==> src/rtl/logic_result_reg_pkg.sv <==
// Shared execute-path types for the logic-result output stage.
// Provides word/tag types and the occupancy state encoding.
package ee435_pkg;
  localparam int WORD_W    = 32;
  localparam int REG_TAG_W = 5;

  typedef logic [WORD_W-1:0]    word_t;
  typedef logic [REG_TAG_W-1:0] reg_tag_t;

  typedef enum logic [1:0] {
    LRR_EMPTY,
    LRR_ONE,
    LRR_FULL
  } lrr_state_t;
endpackage

==> src/rtl/logic_result_reg_if.sv <==
// Valid/ready result bus between logic unit, result stage and writeback.
// Flag signals exist only when LRR_FLAGS_EN is defined.
interface logic_result_reg_if
  import ee435_pkg::*;
#(
  parameter int WIDTH = WORD_W,
  parameter int TAG_W = REG_TAG_W
);
  logic             valid;
  logic             ready;
  logic [WIDTH-1:0] data;
  logic [TAG_W-1:0] tag;
`ifdef LRR_FLAGS_EN
  logic             zero;
  logic             neg;

  modport master (
    output valid, data, tag, zero, neg,
    input  ready
  );
  modport slave (
    input  valid, data, tag, zero, neg,
    output ready
  );
`else
  modport master (
    output valid, data, tag,
    input  ready
  );
  modport slave (
    input  valid, data, tag,
    output ready
  );
`endif
endinterface

==> src/rtl/logic_result_reg_slot.sv <==
// One result holding slot: valid bit, data, tag and optional flags.
// Flags present when LRR_FLAGS_EN is defined.
module lrr_slot
  import ee435_pkg::*;
#(
  parameter int WIDTH = WORD_W,
  parameter int TAG_W = REG_TAG_W
) (
  input  logic             clk,
  input  logic             rst_n,
  input  logic             i_load,
  input  logic             i_clr,
  input  logic [WIDTH-1:0] i_data,
  input  logic [TAG_W-1:0] i_tag,
`ifdef LRR_FLAGS_EN
  input  logic             i_zero,
  input  logic             i_neg,
  output logic             o_zero,
  output logic             o_neg,
`endif
  output logic             o_valid,
  output logic [WIDTH-1:0] o_data,
  output logic [TAG_W-1:0] o_tag
);

  logic             r_valid;
  logic [WIDTH-1:0] r_data;
  logic [TAG_W-1:0] r_tag;
  logic             w_load;

  // clear wins; payload is left as-is on clear
  assign w_load = i_load & ~i_clr;

  always_ff @(posedge clk) begin
    if (!rst_n) begin
      r_valid <= 1'b0;
      r_data  <= '0;
      r_tag   <= '0;
    end else begin
      if (i_clr) begin
        r_valid <= 1'b0;
      end else if (i_load) begin
        r_valid <= 1'b1;
      end
      if (w_load) begin
        r_data <= i_data;
        r_tag  <= i_tag;
      end
    end
  end

`ifdef LRR_FLAGS_EN
  logic r_zero;
  logic r_neg;

  always_ff @(posedge clk) begin
    if (!rst_n) begin
      r_zero <= 1'b0;
      r_neg  <= 1'b0;
    end else if (w_load) begin
      r_zero <= i_zero;
      r_neg  <= i_neg;
    end
  end

  assign o_zero = r_zero;
  assign o_neg  = r_neg;
`endif

  assign o_valid = r_valid;
  assign o_data  = r_data;
  assign o_tag   = r_tag;

endmodule

==> src/rtl/logic_result_reg.sv <==
// Registered logic-result stage with one-entry skid; in_ready is a flop.
// Optional zero/neg flags via LRR_FLAGS_EN.
module logic_result_reg
  import ee435_pkg::*;
#(
  parameter int WIDTH = WORD_W,
  parameter int TAG_W = REG_TAG_W
) (
  input  logic                      clk,
  input  logic                      rst_n,
  input  logic                      flush,
  logic_result_reg_if.slave         in_if,
  logic_result_reg_if.master        out_if
);

  lrr_state_t       r_state;
  lrr_state_t       w_state_nxt;
  logic             r_in_ready;

  logic             w_in_xfer;
  logic             w_out_xfer;
  logic             w_main_load;
  logic             w_main_clr;
  logic             w_skid_load;
  logic             w_skid_clr;

  logic             w_main_valid;
  logic [WIDTH-1:0] w_main_data;
  logic [TAG_W-1:0] w_main_tag;
  logic             w_skid_valid;
  logic [WIDTH-1:0] w_skid_data;
  logic [TAG_W-1:0] w_skid_tag;
  logic [WIDTH-1:0] w_main_d;
  logic [TAG_W-1:0] w_main_t;

  assign w_in_xfer  = in_if.valid & r_in_ready;
  assign w_out_xfer = w_main_valid & out_if.ready;

  always_comb begin
    w_state_nxt = r_state;
    w_main_load = 1'b0;
    w_main_clr  = 1'b0;
    w_skid_load = 1'b0;
    w_skid_clr  = 1'b0;
    if (flush) begin
      w_state_nxt = LRR_EMPTY;
      w_main_clr  = 1'b1;
      w_skid_clr  = 1'b1;
    end else begin
      unique case (r_state)
        LRR_EMPTY: begin
          if (w_in_xfer) begin
            w_state_nxt = LRR_ONE;
            w_main_load = 1'b1;
          end
        end
        LRR_ONE: begin
          unique case (1'b1)
            w_in_xfer & w_out_xfer: begin
              w_main_load = 1'b1;
            end
            w_in_xfer & ~w_out_xfer: begin
              w_state_nxt = LRR_FULL;
              w_skid_load = 1'b1;
            end
            ~w_in_xfer & w_out_xfer: begin
              w_state_nxt = LRR_EMPTY;
              w_main_clr  = 1'b1;
            end
            default: ;
          endcase
        end
        LRR_FULL: begin
          if (w_out_xfer) begin
            w_state_nxt = LRR_ONE;
            w_main_load = 1'b1;
            w_skid_clr  = 1'b1;
          end
        end
        default: begin
          w_state_nxt = LRR_EMPTY;
          w_main_clr  = 1'b1;
          w_skid_clr  = 1'b1;
        end
      endcase
    end
  end

  always_ff @(posedge clk) begin
    if (!rst_n) begin
      r_state    <= LRR_EMPTY;
      r_in_ready <= 1'b1;
    end else begin
      r_state    <= w_state_nxt;
      r_in_ready <= (w_state_nxt != LRR_FULL);
    end
  end

  // a valid skid word is always older than anything on the input
  assign w_main_d = w_skid_valid ? w_skid_data : in_if.data;
  assign w_main_t = w_skid_valid ? w_skid_tag  : in_if.tag;

`ifdef LRR_FLAGS_EN
  logic w_in_zero;
  logic w_in_neg;
  logic w_skid_zero;
  logic w_skid_neg;
  logic w_main_zero;
  logic w_main_neg;

  assign w_in_zero = ~|in_if.data;
  assign w_in_neg  = in_if.data[WIDTH-1];
`endif

  lrr_slot #(
    .WIDTH (WIDTH),
    .TAG_W (TAG_W)
  ) u_skid (
    .clk     (clk),
    .rst_n   (rst_n),
    .i_load  (w_skid_load),
    .i_clr   (w_skid_clr),
    .i_data  (in_if.data),
    .i_tag   (in_if.tag),
`ifdef LRR_FLAGS_EN
    .i_zero  (w_in_zero),
    .i_neg   (w_in_neg),
    .o_zero  (w_skid_zero),
    .o_neg   (w_skid_neg),
`endif
    .o_valid (w_skid_valid),
    .o_data  (w_skid_data),
    .o_tag   (w_skid_tag)
  );

  lrr_slot #(
    .WIDTH (WIDTH),
    .TAG_W (TAG_W)
  ) u_main (
    .clk     (clk),
    .rst_n   (rst_n),
    .i_load  (w_main_load),
    .i_clr   (w_main_clr),
    .i_data  (w_main_d),
    .i_tag   (w_main_t),
`ifdef LRR_FLAGS_EN
    .i_zero  (w_skid_valid ? w_skid_zero : w_in_zero),
    .i_neg   (w_skid_valid ? w_skid_neg  : w_in_neg),
    .o_zero  (w_main_zero),
    .o_neg   (w_main_neg),
`endif
    .o_valid (w_main_valid),
    .o_data  (w_main_data),
    .o_tag   (w_main_tag)
  );

  assign in_if.ready  = r_in_ready;
  assign out_if.valid = w_main_valid;
  assign out_if.data  = w_main_data;
  assign out_if.tag   = w_main_tag;
`ifdef LRR_FLAGS_EN
  assign out_if.zero  = w_main_zero;
  assign out_if.neg   = w_main_neg;
`endif

endmodule

==> src/flat_wrapper.sv <==
// flat-port wrapper written by rule: the top's interface ports become plain ports
module logic_result_reg_flat import ee435_pkg::*;
#(
  parameter int WIDTH = WORD_W,
  parameter int TAG_W = REG_TAG_W
)
  (clk, rst_n, flush, in_if_valid, in_if_data, in_if_tag, in_if_ready, out_if_valid, out_if_data, out_if_tag, out_if_ready);
  logic_result_reg_if #(.WIDTH(WIDTH), .TAG_W(TAG_W)) in_if_i ();
  logic_result_reg_if #(.WIDTH(WIDTH), .TAG_W(TAG_W)) out_if_i ();
  input  logic clk;
  input  logic rst_n;
  input  logic flush;
  input wire logic [$bits(in_if_i.valid)-1:0] in_if_valid;
  input wire logic [$bits(in_if_i.data)-1:0] in_if_data;
  input wire logic [$bits(in_if_i.tag)-1:0] in_if_tag;
  output wire logic [$bits(in_if_i.ready)-1:0] in_if_ready;
  output wire logic [$bits(out_if_i.valid)-1:0] out_if_valid;
  output wire logic [$bits(out_if_i.data)-1:0] out_if_data;
  output wire logic [$bits(out_if_i.tag)-1:0] out_if_tag;
  input wire logic [$bits(out_if_i.ready)-1:0] out_if_ready;
  assign in_if_i.valid = in_if_valid;
  assign in_if_i.data = in_if_data;
  assign in_if_i.tag = in_if_tag;
  assign in_if_ready = in_if_i.ready;
  assign out_if_valid = out_if_i.valid;
  assign out_if_data = out_if_i.data;
  assign out_if_tag = out_if_i.tag;
  assign out_if_i.ready = out_if_ready;
  logic_result_reg #(.WIDTH(WIDTH), .TAG_W(TAG_W)) u_core (.clk(clk), .rst_n(rst_n), .flush(flush), .in_if(in_if_i), .out_if(out_if_i));
endmodule
==> config.mk <==
export PLATFORM = ihp-sg13g2
export DESIGN_NAME = logic_result_reg_flat
export DESIGN_NICKNAME = d
export VERILOG_FILES = /design/src/rtl/logic_result_reg_pkg.sv /design/src/rtl/logic_result_reg_if.sv /design/src/rtl/logic_result_reg_slot.sv /design/src/rtl/logic_result_reg.sv /design/src/flat_wrapper.sv
export SDC_FILE = /design/constraint.sdc
export NUM_CORES = 1
export LEC_CHECK = 0
export ABC_CLOCK_PERIOD_IN_PS = 1250
export BUFFER_PORTS_ARGS = -buffer_cell sg13g2_buf_2
export CELL_PAD_IN_SITES_DETAIL_PLACEMENT = 1
export CELL_PAD_IN_SITES_GLOBAL_PLACEMENT = 2
export CORE_MARGIN = 20
export CORE_UTILIZATION = 37
export CTS_CLUSTER_DIAMETER = 80
export DETAILED_ROUTE_END_ITERATION = 10
export MAX_ROUTING_LAYER = Metal4
export PLACE_DENSITY = 0.78
export SLEW_MARGIN = 40
export SYNTH_ARGS = -nofsm -noshare
export SYNTH_HDL_FRONTEND = slang
export SYNTH_SLANG_ARGS = --single-unit
==> constraint.sdc <==
create_clock -name clk -period 1.25 [get_ports clk]
set_input_delay 0.0625 -clock clk [delete_from_list [all_inputs] [get_ports clk]]
set_output_delay 0.0625 -clock clk [all_outputs]
set_load 0.01 [all_outputs]
==> reports/results.ini, run 1 <==
[synth]
syn_inst=408
ys_types=21
avgSynthCellArea_um2=17.27
synth_seq_cells=79
synth-seq-area-share=0.5492
yosys_warnings=1
synthesis.area_mm2=0.007047

[outcome]
violations=max-fanout violations
status=finished with violations

[clock_network]
insertion_delay_ns=0.33
htree_levels=4
clk_pin_slew_ns=0.03
cts_buffers=17
clk_path_buf_depth=2
root_buffer=buf_4
clock-sinks=79
cts_tree=built

[drt]
initialDrtViolationCount=151
drt_wl_total_mm=15.65
ant_nets=0
drt-vias-per-instance=5.197
drc_errors=0
firstDrtPassIters=4
via_count=3409
wire_per_inst_um=23.85

[placed_design]
gp_congestion=0.6178
portBuffers=80
place_area_mm2=0.008428
hpwl_mm=12.10

[timing]
final.min_clock_period_ns=1.188
final.setup.tns_ns=0
drv_fanout=1
setup_violations=0
final-hold-violation-count=0
fin_skew_ns=0.003764
tightest_slew_ns=0.1907
drv_slew=0
finalCritPeriodShare=0.9502
fmax_ghz=0.8419
slew_headroom=0.9239
rsz0062_at_grt=true

[critical_path]
cp_data_arrival_time_ns=1.40
crit_required_ns=1.46
crit_type=flop to flop
crit_path_max_fanout=6
start_kind=flop
r2r_cells=7
endpoint_kind=flop

[global_route]
grt_first_pass_wirelength_mm=24.98
grt_max_degree=17
global_route.usage.total=0.09645
grt_antenna_before_repair=0
grt-ovfl-total=0
grt_pass1_vias=3840

[pwr]
p_per_area_mw_per_mm2=598.6
total_power_mw=5.708
power_leakage_nw=538.9
vdd_ir_drop_max_uv=6091

[floorplanning]
fp.dieH_um=178.0
nWellTaps=0
dieArea_mm2=0.03169
rows=35
start_util=0.3867
core_area_mm2=0.01823
die-width_um=178.0
pin_count=81

[worst_hold_path]
min_path_type=input pin to flop
whs_path_depth=4

[flow_run]
drv_cap=0

[final_layout]
layout.nets=699
final_util=0.5232
mostFrequentLayoutCells=buf_2 (95), tiehi (79), dfrbpq_1 (78)
area_growth_pct=35.32
design_area_mm2=0.009536
mostFrequentLayoutCell=buf_2
insertedDiodeCount=0
drive_gt1_frac=0.1905
fill_cells=1248

-- what timing repair did --
| item | 4_1_cts | 5_1_grt |
|---|---|---|
| setup buffers | 0 | 3 |
| setup endpoints to repair | 0 | 50 |
| endpoints found under the hold margin | 74 | 0 |
| hold buffers | 38 | 0 |
| gates resized for setup | 0 | 21 |
-- Yosys cell counts, drive strengths merged --
cell type / instances / area share
dfrbpq: 79 / 0.55
nand2b: 77 / 0.099
nand2: 42 / 0.043
a21oi: 41 / 0.053
nor2: 41 / 0.042
o21ai: 39 / 0.050
a221oi: 37 / 0.076
buf: 36 / 0.065
inv: 5 / 0.0039
nand3b: 2 / 0.0036
nor3: 2 / 0.0026
a21o: 1 / 0.0018
a22oi: 1 / 0.0015
and2: 1 / 0.0013
and3: 1 / 0.0018
nor4: 1 / 0.0031
or3: 1 / 0.0018
tiehi: 1 / 0.0010
-- worst paths after layout --
check,from,to,slack [ns]
max reg2reg,u_core.in_if.ready$_SDFF_PN1_,u_core.u_skid.o_data[4]$_SDFFE_PN0P_,0.06
min,out_if_ready,u_core.u_main.o_valid$_SDFFE_PP0P_,0.03
max,u_core.in_if.ready$_SDFF_PN1_,u_core.u_skid.o_data[4]$_SDFFE_PN0P_,0.06
min reg2reg,u_core.u_skid.o_data[7]$_SDFFE_PN0P_,u_core.u_skid.o_data[7]$_SDFFE_PN0P_,0.30
-- kinds of logic (layout without fill, tap and decap cells) --
group                  count (synthesis)  count (layout)  share of synthesized area
flip-flops                            79              79                     0.5492
buffers and inverters                 41             211                    0.06849
AO/OA/AOI/OAI                        119             119                     0.1825
other                                  1              79                   0.001030
AND/OR/NAND/NOR                      168             168                     0.1988
-- through the flow --
step / hold WS, ns / cells / worst slack [ns]
detailed placement: 0.2466 / 597 / 0.02148
finish: 0.02600 / 656 / 0.06223
global route: 0.01658 / 656 / -0.04052
global placement: 0.2431 / 597 / 0.08612
CTS: 0.01565 / 653 / 0.01208
floorplan: 0.1683 / 486 / 0.2102
-- area by class of cell --
class	instances	area, um2	area share
multi-input combinational	287	2694	0.2825
inverter	5	27.22	0.002854
clock buffer	17	391.9	0.04110
timing repair buffer	188	1972	0.2068
tie	79	573.4	0.06012
sequential	79	3872	0.4060
clock inverter	1	5.443	0.0005708
-- routing by layer --
metal	track usage	part of all wire	routed length, um
Metal2	0.1783	0.57	8948
Metal3	0.1077	0.43	6661
Metal4	0	0.0023	36
Metal5	-	0	0
-- state kept, by name, indices dropped and copies added, names as in the netlist --
register	flops
u_core.u_main.o_valid	1
u_core.u_main.o_tag	5
u_core.u_skid.o_tag	5
u_core.in_if.ready	1
u_core.r_state	2
u_core.u_skid.o_valid	1
u_core.u_skid.o_data	32
u_core.u_main.o_data	32
-- worst max-delay path: stages (launching register included) --
cell      delay, ns
dfrbpq_1       0.20
nand3b_1       0.14
buf_2          0.12
nor4_2         0.14
buf_2          0.16
buf_1          0.14
nand2b_1       0.10
a21oi_1        0.07
-- power breakdown --
group / switching [mW] / internal, mW
combinational: 0.241 / 0.248
sequential: 0.0366 / 3.55
clock: 0.668 / 0.966
total: 0.946 / 4.76
(Power assumes the default switching activity.)
==> run 2: changes to the inputs <==
--- a/config.mk
+++ b/config.mk
@@ -14,7 +14,7 @@
 export CTS_CLUSTER_DIAMETER = 80
 export DETAILED_ROUTE_END_ITERATION = 10
 export MAX_ROUTING_LAYER = Metal4
-export PLACE_DENSITY = 0.78
+export PLACE_DENSITY_LB_ADDON = 0.1
 export SLEW_MARGIN = 40
 export SYNTH_ARGS = -nofsm -noshare
 export SYNTH_HDL_FRONTEND = slang
==> run 2 against run 1 <==
- the run still ends with max-fanout violations unresolved
- critical path depth rose by 2
- global-route usage barely moved
- non-clock buffer count rose by 2
- highest routed layer unchanged
- sequential share of layout area fell by 1.7 points
- die area did not move
- worst hold slack improved by 0.012 ns
- fmax fell by 3.4%
- setup slack got worse by 0.041 ns
- flip-flop and latch count did not move
==> reports/results.ini, run 2 (synthesis gave the netlist of run 1 again) <==
[outcome]
status=finished with violations
violations=max-fanout violations

[final_layout]
fill_cells=1212
multiInputGateArea_mm2=0.002803
mostFrequentLayoutCell=buf_2
drive_gt1_frac=0.2447
finalNonFillerCells=658
mostFrequentLayoutCells=buf_2 (94), tiehi (79), nand2b_1 (77), dfrbpq_1 (77), nor2_1 (41)
seq_area_mm2=0.003874
insertedDiodeCount=0
layout.nets=701
area_growth_pct=41.30
design_area_mm2=0.009957

[drt]
drt_wl_total_mm=16.31
drt-metal2-wl_mm=9.176
wl_metal3_mm=6.953
drc_errors=0
via_count=3500
initialDrtViolationCount=126
drt-vias-per-instance=5.319
firstDrtPassIters=4
ant_nets=0
wl_metal4_um=180
wire_per_inst_um=24.79

[placed_design]
gp_congestion=0.6257
hpwl_mm=12.15
portBuffers=80
place_area_mm2=0.008466
dp.cells=590

[floorplanning]
pin_count=81
rows=35
core_area_mm2=0.01823
nWellTaps=0
die-width_um=178.0
start_util=0.3867
dieArea_mm2=0.03169
fp.dieH_um=178.0

[clock_network]
root_buffer=buf_4
clk_pin_slew_ns=0.03
cts_buffers=17
clock-sinks=79
clk_path_buf_depth=2
htree_levels=4
cts_tree=built
insertion_delay_ns=0.33

[pwr]
power_leakage_nw=522.9
p_per_area_mw_per_mm2=577.6
p_sw_frac=0.1682
p_clk_frac=0.285
switching_power_mw=0.9677
internal-power_mw=4.783
seqPwrFrac=0.623
combPwrFrac=0.091
vdd_ir_drop_max_uv=5287

[global_route]
grt_antenna_before_repair=0
grt_max_degree=17
grt-ovfl-total=0
global_route.usage.total=0.09619
grt_pass1_vias=3870
grt_first_pass_wirelength_mm=25.11

[timing]
tightest_slew_ns=0.2261
drv_fanout=1
finalCritPeriodShare=0.9832
fmax_ghz=0.8136
final-hold-violation-count=0
drv_slew=0
rsz0062_at_grt=true
slew_headroom=0.9098
final.min_clock_period_ns=1.229
setup_violations=0
fin_skew_ns=0.002485

[critical_path]
crit_cells=9
rrSetupSlack_ns=0.02
r2r-start=u_core.r_state[1]$_SDFF_PN0_
reg2reg_to=u_core.u_skid.o_data[25]$_SDFFE_PN0P_
crit_type=flop to flop
critPathMaxStageDelay_ns=0.21
cp_slowest_cell=nor4_2
critPathBufInv=5
start_kind=flop
crit_required_ns=1.46
crit_path_max_fanout=8
crit_path_cell_trace=nand3b_1 -> buf_2 -> nor4_2 -> buf_2 -> buf_8 -> buf_16 -> buf_16 -> nand2b_1 -> a21oi_2
critPathLaunch=u_core.r_state[1]$_SDFF_PN0_
endpoint_kind=flop
r2r_cells=9
cp_data_arrival_time_ns=1.44
crit_end=u_core.u_skid.o_data[25]$_SDFFE_PN0P_
path_delay_family=buffers and inverters

[flow_run]
drv_cap=0

[worst_hold_path]
min_from=flush
min_path_type=input pin to flop

-- run 2: worst reg2reg max path, delay by kind of cell, from the launching register on --
kind	cells	stage delay [ns]
flip-flops	1	0.17
AO/OA/AOI/OAI	1	0.05
AND/OR/NAND/NOR	3	0.39
buffers and inverters	5	0.49
-- run 2: stage by stage --
stage / total power, mW / util / TNS (ns) / worst slack [ns] / hold slack [ns]
6_report: 5.752 / 0.5463 / 0 / 0.02096 / 0.03816
5_1_grt: 5.952 / 0.5463 / -0.3745 / -0.04678 / 0.03393
3_3_place_gp: 4.031 / 0.4641 / 0 / 0.01102 / 0.2400
2_1_floorplan: 3.839 / - / 0 / 0.2102 / 0.1683
4_1_cts: 5.775 / 0.5297 / 0 / 0.01098 / 0.02858
3_5_place_dp: 4.038 / 0.4645 / -1.069 / -0.1654 / 0.2466
-- run 2: worst min path at each step --
| stage | end | slack, ns | depth (start not counted) |
|---|---|---|---|
| 3_3_place_gp | u_core.u_skid.o_data[2]$_SDFFE_PN0P_ | 0.24 | 3 |
| 6_report | u_core.r_state[0]$_SDFF_PN0_ | 0.04 | 3 |
| 3_5_place_dp | u_core.u_skid.o_data[1]$_SDFFE_PN0P_ | 0.25 | 3 |
| 2_1_floorplan | u_core.u_skid.o_data[0]$_SDFFE_PN0P_ | 0.17 | 2 |
| 4_1_cts | u_core.r_state[0]$_SDFF_PN0_ | 0.03 | 3 |
| 5_1_grt | u_core.r_state[0]$_SDFF_PN0_ | 0.03 | 3 |
-- run 2: cell type report --
| class | instances | area share |
|---|---|---|
| Sequential cell | 79 | 0.3890 |
| Multi-Input combinational cell | 287 | 0.2815 |
| Timing Repair Buffer | 190 | 0.2292 |
| Tie cell | 79 | 0.05758 |
| Clock buffer | 17 | 0.03936 |
| Inverter | 5 | 0.002733 |
| Clock inverter | 1 | 0.0005466 |
-- run 2: routing by layer --
layer | share of wire | up-vias | global-route usage
Metal2 | 0.56 | 1571 | 0.1767
Metal3 | 0.43 | 33 | 0.1083
Metal1 | - | 1896 | -
Metal4 | 0.011 | 0 | 0
Metal5 | 0 | - | -
-- run 2: power by group through the flow --
stage               registers [mW]  clock network [mW]  logic (mW)
global placement              3.62                   0       0.415
CTS                           3.58                1.68       0.506
floorplan                     3.63                   0       0.210
global route                  3.59                1.78       0.581
detailed placement            3.62                   0       0.420
finish                        3.58                1.64       0.525
-- run 2: repair_timing --
item	CTS	global route
setup buffers	7	4
gates resized for setup	18	44
endpoints found under the setup margin	33	53
hold endpoints to repair	71	0
pin swaps	3	11
hold buffers	39	0
==> run 3: changes to the inputs <==
--- a/config.mk
+++ b/config.mk
@@ -5,12 +5,13 @@
 export SDC_FILE = /design/constraint.sdc
 export NUM_CORES = 1
 export LEC_CHECK = 0
-export ABC_CLOCK_PERIOD_IN_PS = 1250
+export ABC_AREA = 1
+export ABC_CLOCK_PERIOD_IN_PS = 1190
 export BUFFER_PORTS_ARGS = -buffer_cell sg13g2_buf_2
 export CELL_PAD_IN_SITES_DETAIL_PLACEMENT = 1
 export CELL_PAD_IN_SITES_GLOBAL_PLACEMENT = 2
 export CORE_MARGIN = 20
-export CORE_UTILIZATION = 37
+export CORE_UTILIZATION = 36
 export CTS_CLUSTER_DIAMETER = 80
 export DETAILED_ROUTE_END_ITERATION = 10
 export MAX_ROUTING_LAYER = Metal4
==> constraint.sdc (replaced) <==
create_clock -name clk -period 1.19 [get_ports clk]
set_input_delay 0.0595 -clock clk [delete_from_list [all_inputs] [get_ports clk]]
set_output_delay 0.0595 -clock clk [all_outputs]
set_load 0.01 [all_outputs]
==> run 3 against run 2 <==
- the run still ends with max-fanout violations unresolved
- clock skew grew 0.0017 ns
- clock power is 76% higher
- global-route usage fell by 0.47 points
- first-iteration DRC count is 37% lower
- critical path depth grew 1
- cell count grew 10%
- highest routed layer unchanged
==> reports/results.ini, run 3 <==
[clock_network]
clk_path_buf_depth=2
insertion_delay_ns=0.30
clk_pin_slew_ns=0.03
htree_levels=4
cts_buffers=17
clock-sinks=79
root_buffer=buf_8
cts_tree=built

[critical_path]
endpoint_kind=flop
crit_path_cell_trace=inv_2 -> nand2_2 -> nor2_2 -> nand2_2 -> nand2_2 -> buf_2 -> buf_4 -> nand3_1 -> nand2_1 -> nor2b_1
crit_required_ns=1.37
crit_type=flop to flop
critPathMaxStageDelay_ns=0.20
crit_path_max_fanout=8
start_kind=flop
path_common_cell=nand2_2
cp_data_arrival_time_ns=1.25
r2r_cells=10
cp_slowest_cell=dfrbpq_1
rrSetupSlack_ns=0.12

[floorplanning]
dieArea_mm2=0.03392
nWellTaps=0
fp.dieH_um=184.2
pin_count=81
die-width_um=184.2
rows=37
start_util=0.3715
core_area_mm2=0.02014

[drt]
wl_metal3_mm=6.969
drt_wl_total_mm=16.11
drt-vias-per-instance=4.909
drc_errors=0
wl_metal4_um=118
top_layer=Metal4
via_count=3564
ant_nets=0
firstDrtPassIters=4
drt-metal2-wl_mm=9.022
initialDrtViolationCount=80
wire_per_inst_um=22.19

[synth]
synth_seq_cells=79
yosys_warnings=1
synth.most_common_cell=dfrbpq_1
synthTopCellsByCount=dfrbpq_1 (79), a21oi_1 (78), inv_1 (44)
synth_top_cell_area_share=0.5172
syn_inst=485
synth-seq-area-share=0.5172
ys.flop_type=dfrbpq_1
ys_types=19
avgSynthCellArea_um2=15.43
yosys-top-cells-area=dfrbpq_1 (52%), a21oi_1 (9.5%), o21ai_1 (5.0%)
synthesis.area_mm2=0.007483
synth_top_cell_by_area=dfrbpq_1

[global_route]
grt_antenna_before_repair=0
grt_max_degree=17
grt_first_pass_wirelength_mm=25.38
grt-ovfl-total=0
grt_pass1_vias=4000
global_route.usage.total=0.09146

[timing]
tightest_slew_ns=0.2150
fmax_ghz=0.9346
rsz0062_at_grt=false
final-hold-violation-count=0
slew_headroom=0.9142
final.min_clock_period_ns=1.070
fin_skew_ns=0.004149
setup_violations=0
drv_slew=0
finalCritPeriodShare=0.8992
final.setup.tns_ns=0
drv_fanout=1

[worst_hold_path]
whs_path_depth=4
min_path_type=input pin to flop

[pwr]
p_per_area_mw_per_mm2=706.5
power_leakage_nw=612.5
vdd_ir_drop_max_uv=19930

[final_layout]
area_growth_pct=38.02
final_util=0.5128
insertedDiodeCount=0
mostFrequentLayoutCells=buf_2 (97), tiehi (79), a21oi_1 (78), dfrbpq_1 (78), inv_1 (45)
seq_area_mm2=0.003872
drive_gt1_frac=0.2176
layout.nets=769
fill_cells=1414
finalNonFillerCells=726
multiInputGateArea_mm2=0.002890
mostFrequentLayoutCell=buf_2

[outcome]
status=finished with violations
violations=max-fanout violations

[placed_design]
dp.cells=664
portBuffers=80
hpwl_mm=12.36
gp_congestion=0.6154

[flow_run]
drv_cap=0

==> run 3: kinds of logic (layout without fill, tap and decap cells) <==
| group | Yosys count | in the layout | synth area share |
|---|---|---|---|
| AND/OR/NAND/NOR | 203 | 203 | 0.2420 |
| other | 1 | 79 | 0.0009699 |
| buffers and inverters | 83 | 246 | 0.09554 |
| flip-flops | 79 | 79 | 0.5172 |
| AO/OA/AOI/OAI | 119 | 119 | 0.1443 |
==> run 3: through the flow <==
| stage | instance area (um2) | total power [mW] | worst slack, ns | hold WS [ns] |
|---|---|---|---|---|
| floorplan | 8049 | 4.161 | 0.2531 | 0.1644 |
| global placement | 8816 | 4.338 | 0.1101 | 0.2412 |
| detailed placement | 8816 | 4.349 | 0.06678 | 0.2476 |
| CTS | 10210 | 7.350 | 0.05299 | 0.02519 |
| global route | 10330 | 7.541 | 0.005630 | 0.03825 |
| finish | 10330 | 7.296 | 0.1200 | 0.04538 |
==> run 3: final timing paths <==
kind | start | endpoint
worst min register to register | u_core.u_main.o_valid$_SDFFE_PP0P_ | u_core.u_main.o_valid$_SDFFE_PP0P_
worst min-delay path | out_if_ready | u_core.u_skid.o_valid$_SDFFE_PP0P_
worst max-delay path | u_core.r_state[1]$_SDFF_PN0_ | u_core.u_main.o_data[27]$_SDFFE_PN0P_
worst max register to register | u_core.r_state[1]$_SDFF_PN0_ | u_core.u_main.o_data[27]$_SDFFE_PN0P_
==> run 3: worst max-delay path, delay by kind of cell, from the launching register on <==
family	cells	cell delay [ns]
buffers and inverters	3	0.31
flip-flops	1	0.20
AND/OR/NAND/NOR	7	0.47
==> run 3: routing by layer <==
metal	GRT usage	vias to the layer above
Metal3	0.1026	15
Metal5	-	-
Metal1	-	2032
Metal2	0.1675	1517
Metal4	0.0009352	0
==> run 3: final cells by class <==
class | instances | share of cell area
sequential | 79 | 0.3749
clock inverter | 1 | 0.0005271
inverter | 47 | 0.02530
tie | 79 | 0.05552
clock buffer | 17 | 0.07256
multi-input combinational | 322 | 0.2799
timing repair buffer | 181 | 0.1913
==> run 3: timing repair <==
item,in CTS,in global routing
hold buffers,39,0
endpoints found under the hold margin,39,0
endpoints found under the setup margin,0,46
setup buffers,0,5
resized for setup,0,17
==> run 3: report_power, final <==
| group | switching, mW | internal [mW] | total [mW] |
|---|---|---|---|
| Sequential | 0.0374 | 3.74 | 3.77 |
| Combinational | 0.293 | 0.342 | 0.636 |
| Clock | 0.875 | 2.01 | 2.89 |
| Total | 1.21 | 6.09 | 7.30 |
